<file path="config.mk">
export PLATFORM = asap7
export DESIGN_NAME = mmc3_scanline_irq
export DESIGN_NICKNAME = d
export VERILOG_FILES = /design/src/rtl/mmc3_pkg.sv /design/src/rtl/a12_edge_filter.sv /design/src/rtl/mmc3_scanline_irq.sv
export SDC_FILE = /design/constraint.sdc
export NUM_CORES = 1
export LEC_CHECK = 0
export BUFFER_PORTS_ARGS = -buffer_cell BUFx4_ASAP7_75t_R
export CORE_MARGIN = 1.5
export CORE_UTILIZATION = 30
export CORNER = WC
export CTS_CLUSTER_DIAMETER = 10
export DETAILED_ROUTE_END_ITERATION = 10
export PLACE_DENSITY = 0.45
export SETUP_SLACK_MARGIN = 20.0
export SLEW_MARGIN = 20
export SYNTH_ARGS = -nofsm -noshare
export SYNTH_HDL_FRONTEND = slang
export SYNTH_SLANG_ARGS = --single-unit
</file>
<file path="constraint.sdc">
# times in ps, capacitances in fF
create_clock -name m2 -period 480 [get_ports m2]
set_input_delay 0 -clock m2 [delete_from_list [all_inputs] [get_ports m2]]
set_output_delay 0 -clock m2 [all_outputs]
set_load 1 [all_outputs]
</file>
<file path="src/rtl/mmc3_pkg.sv">
// Shared constants and payload types for the MMC3 scanline IRQ unit.
package mmc3_pkg;

  localparam int unsigned ADDR_W      = 3;
  localparam int unsigned DATA_W      = 8;
  localparam int unsigned LOW_W       = 3;
  localparam int unsigned LOW_MIN_DEF = 3;

  localparam logic [ADDR_W-1:0] REG_LATCH   = 3'b100;
  localparam logic [ADDR_W-1:0] REG_RELOAD  = 3'b101;
  localparam logic [ADDR_W-1:0] REG_DISABLE = 3'b110;
  localparam logic [ADDR_W-1:0] REG_ENABLE  = 3'b111;

  typedef struct packed {
    logic              en;
    logic [ADDR_W-1:0] addr;
    logic [DATA_W-1:0] data;
  } cpu_wr_t;

  function automatic logic wr_hit(input cpu_wr_t wr, input logic [ADDR_W-1:0] sel);
    return wr.en && (wr.addr == sel);
  endfunction

endpackage

</file>
<file path="src/rtl/a12_edge_filter.sv">
// Synchronises PPU A12 into the m2 domain and emits one clock event per
// rising edge that follows a sufficiently long low period.
module a12_edge_filter
  import mmc3_pkg::*;
#(
  parameter int unsigned SYNC_STAGES = 2,
  parameter int unsigned LOW_MIN     = LOW_MIN_DEF
) (
  input  logic clk_i,
  input  logic clr_i,
  input  logic a12_i,
  output logic clk_ev_c_o
);

  logic [SYNC_STAGES-1:0] sync_q;
  logic [SYNC_STAGES-1:0] sync_d;
  logic                   a12_s;
  logic                   a12_d_q;
  logic [LOW_W-1:0]       low_cnt_q;
  logic [LOW_W-1:0]       low_cnt_d;

  assign a12_s = sync_q[SYNC_STAGES-1];

  // Low-time counter saturates so long low periods never wrap.
  always_comb begin
    sync_d    = {sync_q[SYNC_STAGES-2:0], a12_i};
    low_cnt_d = low_cnt_q;
    if (a12_s) begin
      low_cnt_d = '0;
    end else if (low_cnt_q != LOW_W'(LOW_MIN)) begin
      low_cnt_d = low_cnt_q + LOW_W'(1);
    end
  end

  always_ff @(posedge clk_i) begin
    if (clr_i) begin
      sync_q    <= '0;
      a12_d_q   <= 1'b0;
      low_cnt_q <= '0;
    end else begin
      sync_q    <= sync_d;
      a12_d_q   <= a12_s;
      low_cnt_q <= low_cnt_d;
    end
  end

  assign clk_ev_c_o = a12_s && !a12_d_q && (low_cnt_q == LOW_W'(LOW_MIN));

endmodule

</file>
<file path="src/rtl/mmc3_scanline_irq.sv">
// MMC3 scanline counter and IRQ: filtered A12 edges decrement/reload an
// 8-bit counter, and reaching zero latches a sticky active-low IRQ.
module mmc3_scanline_irq
  import mmc3_pkg::*;
#(
  parameter int unsigned LOW_MIN     = LOW_MIN_DEF,
  parameter bit          REV_A       = 1'b0,
  parameter int unsigned SYNC_STAGES = 2
) (
  input  logic              m2,
  input  logic              reset,
  input  logic              ppu_a12,
  input  logic              enable,
  input  logic              wr_en,
  input  logic [ADDR_W-1:0] wr_addr,
  input  logic [DATA_W-1:0] wr_data,
  output logic              irq,
  output logic [DATA_W-1:0] counter_dbg
);

  logic              clr;
  logic              clk_ev_c;
  cpu_wr_t           wr;

  logic [DATA_W-1:0] latch_q,   latch_d;
  logic [DATA_W-1:0] counter_q, counter_d;
  logic              reload_q,  reload_d;
  logic              irq_en_q,  irq_en_d;
  logic              pending_q, pending_d;
  logic              irq_q,     irq_d;

  logic [DATA_W-1:0] next_cnt;
  logic              step_irq_en;
  logic              arm_ok;

  assign clr = reset || !enable;
  assign wr  = '{en: wr_en, addr: wr_addr, data: wr_data};

  a12_edge_filter #(
    .SYNC_STAGES (SYNC_STAGES),
    .LOW_MIN     (LOW_MIN)
  ) u_filter (
    .clk_i      (m2),
    .clr_i      (clr),
    .a12_i      (ppu_a12),
    .clk_ev_c_o (clk_ev_c)
  );

  // Step first, then let register writes override the fields they touch.
  always_comb begin
    latch_d     = latch_q;
    counter_d   = counter_q;
    reload_d    = reload_q;
    irq_en_d    = irq_en_q;
    pending_d   = pending_q;
    irq_d       = ~pending_q;
    next_cnt    = counter_q;
    step_irq_en = irq_en_q || wr_hit(wr, REG_ENABLE);
    arm_ok      = REV_A ? ((counter_q != '0) || reload_q) : 1'b1;

    if (clk_ev_c) begin
      if ((counter_q == '0) || reload_q) begin
        next_cnt = latch_q;
        reload_d = 1'b0;
      end else begin
        next_cnt = counter_q - DATA_W'(1);
      end
      counter_d = next_cnt;
      if ((next_cnt == '0) && step_irq_en && arm_ok) begin
        pending_d = 1'b1;
      end
    end

    if (wr_hit(wr, REG_LATCH)) begin
      latch_d = wr.data;
    end
    if (wr_hit(wr, REG_RELOAD)) begin
      counter_d = '0;
      reload_d  = 1'b1;
    end
    if (wr_hit(wr, REG_DISABLE)) begin
      irq_en_d  = 1'b0;
      pending_d = 1'b0;
    end
    if (wr_hit(wr, REG_ENABLE)) begin
      irq_en_d = 1'b1;
    end
  end

  always_ff @(posedge m2) begin
    if (clr) begin
      latch_q   <= '0;
      counter_q <= '0;
      reload_q  <= 1'b0;
      irq_en_q  <= 1'b0;
      pending_q <= 1'b0;
      irq_q     <= 1'b1;
    end else begin
      latch_q   <= latch_d;
      counter_q <= counter_d;
      reload_q  <= reload_d;
      irq_en_q  <= irq_en_d;
      pending_q <= pending_d;
      irq_q     <= irq_d;
    end
  end

  assign irq         = irq_q;
  assign counter_dbg = counter_q;

endmodule
</file>
# Word-level counts from Yosys, hierarchy flattened
# Index checks and enable logic that the tools add are counted.
# W data, S select, Z words.
[classes]
eq_ne = 6
bitwise_logic = 1
mux = 7
n_reduce_logical = 22
n_addsub = 2
[ops]
columns = ["cell", "count"]
rows = [
  ["$logic_not A8 Y1", 2],
  ["$mux W8", 2],
  ["$eq A3 B3 Y1 const B", 4],
  ["$sub A8 B1 Y8 const B", 1],
  ["$logic_and A1 B1 Y1", 7],
  ["$reduce_bool A2 Y1", 3],
  ["$reduce_or A2 Y1", 3],
  ["$mux W1", 5],
  ["$reduce_and A2 Y1", 2],
  ["$add A3 B1 Y3 const B", 1],
  ["$eq A3 B2 Y1 const B", 1],
  ["$logic_or A1 B1 Y1", 3],
  ["$ne A3 B2 Y1 const B", 1],
  ["$logic_not A1 Y1", 2],
  ["$not A1 Y1", 1],
]
[totals]
word_cells = 47
register_bits = 26
in_bits = 16
output_inout_bits = 9

# Depth between registers and ports, before layout
# Gate-level depths: netlist of the first run.
[logic_depth]
word_depth = 7
ltp_mapped = 7
ltp_nobuf = 5

# Modules after synthesis
# A second synthesis of the first run with hierarchy kept.
[hier_totals]
cells_unflattened = 159
hier_area_um2 = 20.397
[by_module_without_submodules]
columns = ["mod", "n_inst", "seq_area_each_um2", "area_each_um2", "cells_each"]
rows = [
  ["mmc3_scanline_irq", 1, 5.832, 17.102, 136],
  ["a12_edge_filter", 1, 1.750, 3.295, 23],
]

# Worst setup path before layout of the first run
# Ideal clock, no wire load.
[synth_timing]
path_type = "register to register"
startpoint = "reg counter_q[1] (netlist: counter_dbg[1])"
endpoint = "reg counter_q[5] (netlist: counter_dbg[5])"
setup_time_ps = 27.3
path_buffers = 1
arrival_time_ps = 354.9
slack_ps = 97.8
period_less_slack_ps = 382.2
stages_incl_launch_ff = 7
t_required_ps = 452.7
path_cell_list = "DFFHQNx1 > AND5x2 > XNOR2x2 > AO22x1 > NAND2x1 > OA211x2 > BUFx3"
[synth_via]
elab_chain_len = 4
elab_cells_between_ends = 5
cone_classes = "add/sub (1); mux (2); reduce/logical (2)"
[synth_lines]
columns = ["element", "line", "text"]
rows = [
  ["start: declaration", "mmc3_scanline_irq.sv:26", "logic [DATA_W-1:0] counter_q, counter_d;"],
  ["start signal: assignment", "mmc3_scanline_irq.sv:100", "counter_q <= counter_d;"],
  ["parallel branches: the longest is 2 deep, another holds $sub A8 B1 Y8", "-", ""],
  ["$mux W8 *", "mmc3_scanline_irq.sv:62", "if ((counter_q == '0) || reload_q) begin"],
  ["$mux W8 *", "mmc3_scanline_irq.sv:61", "if (clk_ev_c) begin"],
]
# Every way passes the cells marked *. The select of a mux whose other input is x is not followed.
# A chain may end at the register's enable or synchronous reset.

# Worst setup path after layout of the first run
[layout_timing]
startpoint = "reg counter_q[0] (netlist: counter_dbg[0])"
endpoint = "reg pending_q"
[layout_via]
elab_chain_len = 7
elab_cells_between_ends = 8
cone_classes = "add/sub (1); mux (2); reduce/logical (5)"
[layout_lines]
columns = ["element", "line", "text"]
rows = [
  ["parallel branches: the longest is 2 deep, another holds $sub A8 B1 Y8", "-", ""],
  ["$mux W8 *", "mmc3_scanline_irq.sv:62", ""],
  ["$mux W8 *", "mmc3_scanline_irq.sv:61", ""],
  ["$logic_not A8 Y1 *", "mmc3_scanline_irq.sv:69", "if ((next_cnt == '0) && step_irq_en && arm_ok) begin"],
  ["$logic_and A1 B1 Y1 *", "mmc3_scanline_irq.sv:69", ""],
  ["$reduce_and A2 Y1 (no source line) *", "-", ""],
  ["end signal: assignment", "mmc3_scanline_irq.sv:103", "pending_q <= pending_d;"],
  ["end: declaration", "mmc3_scanline_irq.sv:29", "logic pending_q, pending_d;"],
]
# Marks and branches as above.

==> impl_metrics.py, run 1 <==
metrics = {
    "run_status": {
        "status": "finished clean",
    },
    "job": {
        "maxCapViolCount": 0,
    },
    "layout": {
        "postLayoutCellArea_um2": 25.0,
        "syn_to_final_growth_pct": 24.5,
        "ff_latch_area_um2": 7.58,
        "antenna_cells": 0,
        "multi_input_area_um2": 10.3,
        "drive_gt1_share_pct": 47.4,
        "fin_util_pct": 39.2,
        "finalNetCount": 214,
        "nFillCells": 348,
    },
    "clocking": {
        "cts_resized": 0,
        "clock-root-buffer": "BUFx2",
        "h-tree-depth": 1,
        "numCtsBuffers": 3,
        "clk_pin_slew_ps": 68,
        "clock_sinks": 26,
        "cts_buffer_depth": 2,
        "cts_hold_buf": 23,
        "cts_tree": "done",
        "post_cts.repair.setup_buffers": 0,
        "clock_latency_ps": 75,
    },
    "synthesis": {
        "synth_xor_area_share_pct": 2.47,
        "synth_commonest_cells": "DFFHQNx1 (26), NAND2x1 (19), INVx1 (16)",
        "synth_nets": 175,
        "syn_inst": 159,
        "synthAdderAreaFrac_pct": 0,
        "synth.area.top_cells": "DFFHQNx1 (38%), OA211x2 (8.7%), NAND2x1 (8.3%)",
        "yosysSeqAreaShare_pct": 37.7,
        "synthFlopType": "DFFHQNx1",
        "postSynthAreaPerCell_um2": 0.126,
        "synth_compound_area_share_pct": 23.3,
        "yosysMostFrequentCell": "DFFHQNx1",
        "ys_async_sr_fraction_pct": 0,
        "yosys_warnings": 1,
        "yosysTopAreaCell": "DFFHQNx1",
        "netlist_area_um2": 20.1,
        "ys_ff_latch": 26,
        "synth_top_cell_area_share_pct": 37.7,
        "synth_cell_types": 28,
        "synth_comb_area_leader": "simple AND/OR/NAND/NOR gates",
        "synth-simple-area-share_pct": 25.6,
    },
    "worst_setup_path": {
        "worstSetupStartpointType": "register",
        "cp.arrival_ps": 459,
        "r2r_slack_ps": 85,
        "r2r_cells": 5,
        "critPathKind": "reg2reg",
        "crit_path_max_fanout": 7,
        "reg2reg_from": "counter_dbg[0]",
        "critPathMaxStageDelay_ps": 128,
        "crit_chain": "AND4x2 > AO21x2 > AND4x1 > OA211x2 > AO21x2",
        "critPathSlowestCell": "DFFHQNx1",
        "worst_ep_required_time_ps": 544,
        "reg2reg_to": "pending_q",
        "endpoint_kind": "register",
        "crit_start": "counter_dbg[0]",
        "cp_common_cell": "AO21x2",
    },
    "route": {
        "via_per_inst": 5.70,
        "wl_m3_um": 183,
        "avgRoutedWirePerCell_um": 1.55,
        "wl_m2_um": 170,
        "drc": 0,
        "drt-total-wl_um": 393,
        "wl_m4_um": 22,
        "drtPass1Iterations": 2,
        "antenna_left": 0,
        "vias": 1448,
        "drt_iter0_drc": 47,
        "highest_layer": "M5",
    },
    "sta": {
        "timing_hold_violations_final": 0,
        "period_share_pct": 82.4,
        "fin_setup_tns_ps": 0,
        "rsz0062_at_grt": "no",
        "setup_viol": 0,
        "maxSlewViolCount": 0,
        "fmax_mhz": 2530,
        "period_minus_slack_ps": 395,
        "fin_skew_ps": 9.16,
        "tightest_slew_ps": 209,
        "relSlewSlack_pct": 34.8,
        "worst_hold_slack_ps": 7.99,
    },
    "floorplan": {
        "core_um2": 63.8,
        "fp.dieW_um": 11.2,
        "start_util_pct": 31.5,
        "rows": 29,
        "io_pins": 25,
        "die-area_um2": 125,
        "die_y_um": 11.2,
    },
    "power": {
        "power_mw": 0.0807,
        "p_leak_nw": 358,
        "vdd_drop_max_uv": 799,
        "power_density_mw_per_mm2": 3230,
    },
    "grt": {
        "grt_pass1_vias": 1503,
        "grt_pass1_wl_um": 656,
        "grt_overflow": 0,
        "grt_max_degree": 17,
        "grt_usage_pct": 4.02,
    },
    "hold_path": {
        "hold_depth": 4,
        "hold_class": "in2reg",
        "holdCritStartpoint": "enable",
        "min_to": "u_filter.sync_q[1]",
    },
    "placement": {
        "place_area_um2": 22.9,
        "gp_congestion": 0.513,
        "io_buffers": 24,
        "hpwl_um": 311,
    },
}
-- worst max-delay path: cells and delay by family (launching register included) --
family,cells,cell delay [ps]
flops,1,128
simple gates,2,133
compound gates,3,121
-- state kept, by name, indices dropped and copies added (netlist names) --
name / count
counter_dbg: 8
latch_q: 8
u_filter.low_cnt_q: 3
u_filter.sync_q: 2
irq: 1
irq_en_q: 1
pending_q: 1
reload_q: 1
u_filter.a12_d_q: 1
-- per-layer routing --
| layer | vias to the layer above | track usage [%] |
|---|---|---|
| M1 | 610 | - |
| M4 | 17 | 1.32 |
| M5 | 0 | 1.43 |
| M6 | 0 | 0 |
| M7 | - | 0 |
| M3 | 49 | 7.99 |
| M2 | 772 | 8.73 |
-- cell families after synthesis --
group / after synthesis
DFF: 26
and+or+nand+nor: 54
AOI/OAI and AO/OA: 42
xor gates and xnor gates: 3
buffers and inverters: 34
-- report_power, final --
group | switching, mW | internal [mW]
logic | 0.00347 | 0.00602
registers | 0.000527 | 0.0509
clock network | 0.0144 | 0.00509
total | 0.0184 | 0.0620
-- worst max-delay path by stage --
stage | end | slack [ps] | cells past startpoint
final | pending_q | 85 | 5
after global routing | pending_q | 76 | 5
after global placement | pending_q | 94 | 5
after CTS | pending_q | 84 | 5
after floorplan | counter_dbg[5] | 98 | 6
after detailed placement | pending_q | 89 | 5
-- cell usage in the layout (no fill, tap or decap), drive strengths merged --
| cell | Yosys | final |
|---|---|---|
| AO21 | 11 | 11 |
| BUF | 18 | 55 |
| AOI21 | 5 | 5 |
| INV | 16 | 16 |
| AOI211 | 2 | 2 |
| OA21 | 6 | 6 |
| OA22 | 1 | 1 |
| NOR3 | 1 | 1 |
| OR2 | 4 | 4 |
| AO22 | 1 | 1 |
| NAND2 | 19 | 19 |
| OA211 | 15 | 15 |
| DFFHQN | 26 | 26 |
| OR3 | 7 | 7 |
| AND5 | 2 | 2 |
| XOR2 | 1 | 1 |
| AND4 | 7 | 7 |
| NOR2 | 4 | 4 |
| XNOR2 | 2 | 2 |
| AND3 | 4 | 4 |
| AND2 | 6 | 6 |
| AO32 | 1 | 1 |
-- metrics by stage --
step,worst slack [ps],std cells
finish,84.7,254
global placement,94.0,225
global route,75.9,254
detailed placement,88.6,225
floorplan,97.8,159
CTS,84.3,251
-- cell type report --
cell class | count | share of cell area (%)
Multi-Input combinational cell | 99 | 41.3
Sequential cell | 26 | 30.3
Inverter | 16 | 2.80
Timing Repair Buffer | 52 | 18.0
Clock buffer | 3 | 0.875
Tap cell | 58 | 6.76
(Power assumes the default switching activity.)
==> run 2: changes to the inputs <==
--- a/config.mk
+++ b/config.mk
@@ -11,7 +11,7 @@
 export CORNER = WC
 export CTS_CLUSTER_DIAMETER = 10
 export DETAILED_ROUTE_END_ITERATION = 10
-export PLACE_DENSITY = 0.45
+export PLACE_DENSITY = 0.47
 export SETUP_SLACK_MARGIN = 20.0
 export SLEW_MARGIN = 20
 export SYNTH_ARGS = -nofsm -noshare
==> constraint.sdc (replaced) <==
# times in ps, capacitances in fF
create_clock -name m2 -period 335 [get_ports m2]
set_input_delay 0 -clock m2 [delete_from_list [all_inputs] [get_ports m2]]
set_output_delay 0 -clock m2 [all_outputs]
set_load 1 [all_outputs]
==> run 2 against run 1 <==
Against the previous run:
- the flow now finishes with violations (setup timing)
- cell area is 8.7% higher
- fmax is 10% higher
- global-route usage is 0.17 points higher
- highest routed layer unchanged
- sequential power is 43% higher
- flip-flop and latch count stayed put
- core utilization is 3.4 points higher
- largest cell class unchanged
- clock skew is 1.8 ps lower
- largest power group unchanged
- first-iteration DRC count is 47% lower
- combinational power is 49% higher
==> impl_metrics.py, run 2 (synthesis results as in run 1) <==
metrics = {
    "worst_setup_path": {
        "worstSetupStartpointType": "register",
        "crit_path_max_fanout": 5,
        "critPathKind": "reg2reg",
        "reg2reg_to": "pending_q",
        "crit_chain": "AND5x2 > XNOR2x2 > AO22x2 > AND5x1 > AO21x2",
        "worst_ep_required_time_ps": 397,
        "r2r_cells": 5,
        "critPathSlowestCell": "DFFHQNx1",
        "critPathMaxStageDelay_ps": 105,
        "reg2reg_from": "counter_dbg[4]",
        "endpoint_kind": "register",
        "r2r_slack_ps": -24,
        "cp.arrival_ps": 421,
    },
    "grt": {
        "grt_usage_pct": 4.18,
        "grt_pass1_wl_um": 693,
        "grt_max_degree": 17,
        "grt_pass1_vias": 1569,
        "grt_overflow": 0,
    },
    "layout": {
        "final_cell_mix": "BUFx2 (47), DFFHQNx1 (26), BUFx4 (24)",
        "nFillCells": 340,
        "finalNetCount": 237,
        "syn_to_final_growth_pct": 35.3,
        "ff_latch_area_um2": 7.58,
        "drive_gt1_share_pct": 54.5,
        "final_common_cell": "BUFx2",
        "fin_cells": 278,
        "multi_input_area_um2": 10.4,
        "antenna_cells": 0,
    },
    "clocking": {
        "clock_sinks": 26,
        "clock-root-buffer": "BUFx2",
        "h-tree-depth": 1,
        "clock_latency_ps": 74,
        "numCtsBuffers": 3,
        "clk_pin_slew_ps": 68,
        "cts_tree": "done",
        "cts_buffer_depth": 2,
    },
    "sta": {
        "rsz0062_at_grt": "yes",
        "period_share_pct": 107,
        "postLayoutSetupSlackWorst_ps": -23.8,
        "fin_skew_ps": 7.39,
        "timing_hold_violations_final": 0,
        "setup_viol": 7,
        "tightest_slew_ps": 199,
        "maxSlewViolCount": 0,
        "fmax_mhz": 2790,
        "relSlewSlack_pct": 37.9,
        "period_minus_slack_ps": 359,
    },
    "placement": {
        "hpwl_um": 327,
        "io_buffers": 24,
        "dp_slack_ps": -19.5,
        "gp_congestion": 0.500,
        "dp.cells": 244,
    },
    "route": {
        "avgRoutedWirePerCell_um": 1.47,
        "antenna_left": 0,
        "drt_iter0_drc": 25,
        "via_per_inst": 5.54,
        "drtPass1Iterations": 2,
        "drt-total-wl_um": 410,
        "drc": 0,
        "vias": 1539,
    },
    "floorplan": {
        "io_pins": 25,
        "start_util_pct": 31.5,
        "die_y_um": 11.2,
        "core_um2": 63.8,
        "rows": 29,
        "fp.dieW_um": 11.2,
        "die-area_um2": 125,
    },
    "job": {
        "maxCapViolCount": 0,
    },
    "power": {
        "p_leak_nw": 417,
        "power_density_mw_per_mm2": 4450,
        "vdd_drop_max_uv": 1500,
    },
    "run_status": {
        "violations": "setup timing",
        "status": "complete, but fails checks",
    },
    "hold_path": {
        "min_to": "u_filter.sync_q[0]",
        "hold_class": "in2reg",
        "hold_depth": 4,
        "holdCritStartpoint": "enable",
    },
}
## run 2: worst max-delay path: cells and delay by family, from the launching register on
family / cells / cell delay (ps)
compound gates: 2 / 65
flops: 1 / 105
xor+xnor: 1 / 42
simple gates: 2 / 134
## run 2: stage by stage
stage	utilization, %	total power, mW	setup TNS [ps]	hold WS (ps)	instance area [um2]
after detailed placement	38.2	0.0874	-45.5	44.1	24.4
after global routing	42.6	0.125	-171	0.575	27.2
after global placement	38.2	0.0873	-32.7	43.6	24.4
final	42.6	0.121	-76.8	6.48	27.2
after floorplan	-	0.0825	-140	2.86	20.1
after CTS	41.7	0.123	-75.4	2.21	26.6
## run 2: final cells by class
| class | count | share of cell area [%] |
|---|---|---|
| Tap cell | 58 | 6.22 |
| Inverter | 16 | 2.68 |
| Timing Repair Buffer | 75 | 23.7 |
| Clock buffer | 4 | 1.23 |
| Sequential cell | 26 | 27.9 |
| Multi-Input combinational cell | 99 | 38.3 |
## run 2: how the worst max path moves through the flow
stage / startpoint / endpoint / slack [ps] / cells past startpoint
global placement: counter_dbg[1] / pending_q / -14 / 5
global route: counter_dbg[0] / pending_q / -35 / 5
detailed placement: counter_dbg[4] / pending_q / -19 / 5
floorplan: counter_dbg[1] / counter_dbg[5] / -39 / 6
finish: counter_dbg[4] / pending_q / -24 / 5
CTS: counter_dbg[0] / pending_q / -22 / 5
## run 2: report_power, final
group	internal (mW)	leakage, nW	total [mW]	switching [mW]
Sequential	0.0729	66.9	0.0736	0.000572
Clock	0.0115	4.71	0.0327	0.0212
Combinational	0.00893	345	0.0146	0.00535
Total	0.0934	417	0.121	0.0271
## run 2: repair_timing
action / 4_1_cts / 5_1_grt
resized for setup: 2 / 6
setup buffers: 0 / 4
hold endpoints to repair: 15 / 0
setup endpoints to repair: 10 / 11
hold buffers: 26 / 0
pin swaps: 8 / 3
## run 2: metal layers
layer  wire [um]  vias up  global-route usage (%)  part of all wire [%]
M5            15        0                    1.30                   3.7
M2           179      811                    9.58                    44
M4            23       12                    1.32                   5.6
M1             -      657                       -                     -
M3           191       59                    8.09                    47
M6             0        0                       0                     0
M7             0        -                       0                     0
==> run 3: changes to the inputs <==
--- a/config.mk
+++ b/config.mk
@@ -6,10 +6,12 @@
 export NUM_CORES = 1
 export LEC_CHECK = 0
 export BUFFER_PORTS_ARGS = -buffer_cell BUFx4_ASAP7_75t_R
+export CORE_ASPECT_RATIO = 0.9
 export CORE_MARGIN = 1.5
 export CORE_UTILIZATION = 30
 export CORNER = WC
 export CTS_CLUSTER_DIAMETER = 10
+export CTS_CLUSTER_SIZE = 40
 export DETAILED_ROUTE_END_ITERATION = 10
 export PLACE_DENSITY = 0.47
 export SETUP_SLACK_MARGIN = 20.0
==> run 3 against run 2 <==
Against the previous run:
- the run still ends with setup timing unresolved
- critical endpoint unchanged
- flip-flop and latch count is the same
- largest cell class unchanged
- combinational power is essentially flat
- worst setup slack gained 5.3 ps
- via count grew 1.7%
- critical path type unchanged
- global-route usage is essentially flat
- total power shrank 1.1%
- worst hold slack lost 4.1 ps
- cell area shrank 0.97%
- clock power shrank 5%
- count of clock-buffer cells in the layout shrank 1
- clock skew grew 0.15 ps
- wire length grew 2.4%
==> impl_metrics.py, run 3 (synthesis results as in run 1) <==
metrics = {
    "grt": {
        "grt_pass1_vias": 1492,
        "grt_max_degree": 17,
        "grt_usage_pct": 4.21,
        "grt_overflow": 0,
        "grt_pass1_wl_um": 678,
    },
    "power": {
        "vdd_drop_max_uv": 1190,
        "power_mw": 0.120,
        "p_clk_share_pct": 26.1,
        "p_sw_mw": 0.0287,
        "seqPwrFrac_pct": 61.6,
        "p_leak_nw": 409,
        "p_sw_share_pct": 24.0,
        "p_int_mw": 0.0904,
        "power_density_mw_per_mm2": 4440,
        "combPwrFrac_pct": 12.3,
    },
    "route": {
        "drc": 0,
        "drtPass1Iterations": 4,
        "via_per_inst": 5.65,
        "vias": 1565,
        "avgRoutedWirePerCell_um": 1.52,
        "drt_iter0_drc": 28,
        "drt-total-wl_um": 420,
        "antenna_left": 0,
    },
    "hold_path": {
        "min_to": "u_filter.a12_d_q",
        "hold_depth": 5,
        "hold_class": "in2reg",
        "holdCritStartpoint": "reset",
    },
    "worst_setup_path": {
        "reg2reg_to": "pending_q",
        "crit_path_max_fanout": 4,
        "r2r_slack_ps": -19,
        "endpoint_kind": "register",
        "cp.arrival_ps": 419,
        "worstSetupStartpointType": "register",
        "cp_common_cell": "AO21x2",
        "reg2reg_from": "counter_dbg[2]",
        "worst_ep_required_time_ps": 401,
        "cp_num_buf_inv": 0,
        "crit_chain": "AND4x2 > AO21x2 > AO21x1 > AND5x1 > AO21x2",
        "critPathMaxStageDelay_ps": 105,
        "r2r_cells": 5,
        "crit_family": "simple AND/OR/NAND/NOR gates",
        "critPathKind": "reg2reg",
        "critPathSlowestCell": "DFFHQNx1",
    },
    "sta": {
        "period_share_pct": 106,
        "postLayoutSetupSlackWorst_ps": -18.5,
        "tightest_slew_ps": 206,
        "fin_skew_ps": 7.54,
        "period_minus_slack_ps": 354,
        "fin_setup_tns_ps": -48.9,
        "setup_viol": 4,
        "rsz0062_at_grt": "yes",
        "fmax_mhz": 2830,
        "timing_hold_violations_final": 0,
        "relSlewSlack_pct": 35.7,
        "maxSlewViolCount": 0,
    },
    "placement": {
        "gp_congestion": 0.553,
        "hpwl_um": 332,
        "io_buffers": 24,
    },
    "layout": {
        "ff_latch_area_um2": 7.58,
        "multi_input_area_um2": 10.3,
        "syn_to_final_growth_pct": 34.0,
        "final_cell_mix": "BUFx2 (47), DFFHQNx1 (26), BUFx4 (24)",
        "nFillCells": 326,
        "antenna_cells": 0,
        "final_common_cell": "BUFx2",
        "drive_gt1_share_pct": 54.3,
        "finalNetCount": 238,
    },
    "clocking": {
        "clock-root-buffer": "BUFx2",
        "h-tree-depth": 1,
        "numCtsBuffers": 3,
        "clock_sinks": 26,
        "cts_buffer_depth": 2,
        "clk_pin_slew_ps": 72,
        "clock_latency_ps": 77,
        "cts_tree": "done",
    },
    "run_status": {
        "violations": "setup timing",
        "status": "complete, but fails checks",
    },
    "floorplan": {
        "io_pins": 25,
        "rows": 28,
        "start_util_pct": 31.0,
        "die_y_um": 10.8,
        "fp.dieW_um": 11.6,
        "core_um2": 64.9,
        "die-area_um2": 125,
    },
    "job": {
        "maxCapViolCount": 0,
    },
}
run 3: layout make-up:
cell class	instances	area share, %
clock inverter	1	0.271
inverter	16	2.65
sequential	26	28.2
tap	56	6.07
multi-input combinational	99	38.4
clock buffer	3	0.813
timing repair buffer	76	23.6
run 3: timing repair:
item,CTS,global route
resized for setup,1,3
setup buffers,2,2
pin swaps,9,3
hold endpoints to repair,15,0
hold buffers,27,0
endpoints found under the setup margin,11,11
run 3: power groups by stage:
stage                     clock [mW]  combinational, mW  sequential [mW]
after CTS                     0.0320             0.0147           0.0736
after floorplan                    0            0.00576           0.0768
after detailed placement           0             0.0107           0.0766
after global routing          0.0338             0.0156           0.0737
after global placement             0             0.0106           0.0766
final                         0.0312             0.0147           0.0736
run 3: worst register-to-register path: cells and delay by family, from the launching register on:
family	cells	stage delay [ps]
simple gates	2	135
flops	1	105
compound gates	3	103
run 3: worst max path at each step:
stage	start	to	slack, ps	cells past startpoint
after CTS	counter_dbg[2]	pending_q	-18	5
after global placement	counter_dbg[4]	pending_q	-11	5
after global routing	counter_dbg[2]	pending_q	-28	5
after floorplan	counter_dbg[1]	counter_dbg[5]	-39	6
after detailed placement	counter_dbg[4]	pending_q	-18	5
final	counter_dbg[2]	pending_q	-19	5
run 3: per-stage QoR:
stage	cells	area [um2]	utilization (%)	hold slack (ps)	setup WS, ps
floorplan	159	20.1	-	2.86	-39.3
global placement	242	24.3	37.4	45.2	-11.3
detailed placement	242	24.3	37.4	45.1	-18.5
CTS	275	26.7	41.2	0.205	-18.4
global route	277	26.9	41.5	0.719	-27.7
finish	277	26.9	41.5	2.35	-18.5
run 3: per-layer routing:
layer  routed length [um]  track usage (%)  vias to the layer above
M2                    184             9.62                      825
M3                    189             7.91                       65
M1                      -                -                      660
M7                      0                0                        -
M6                      0                0                        0
M5                     15             1.19                        0
M4                     29             1.75                       15
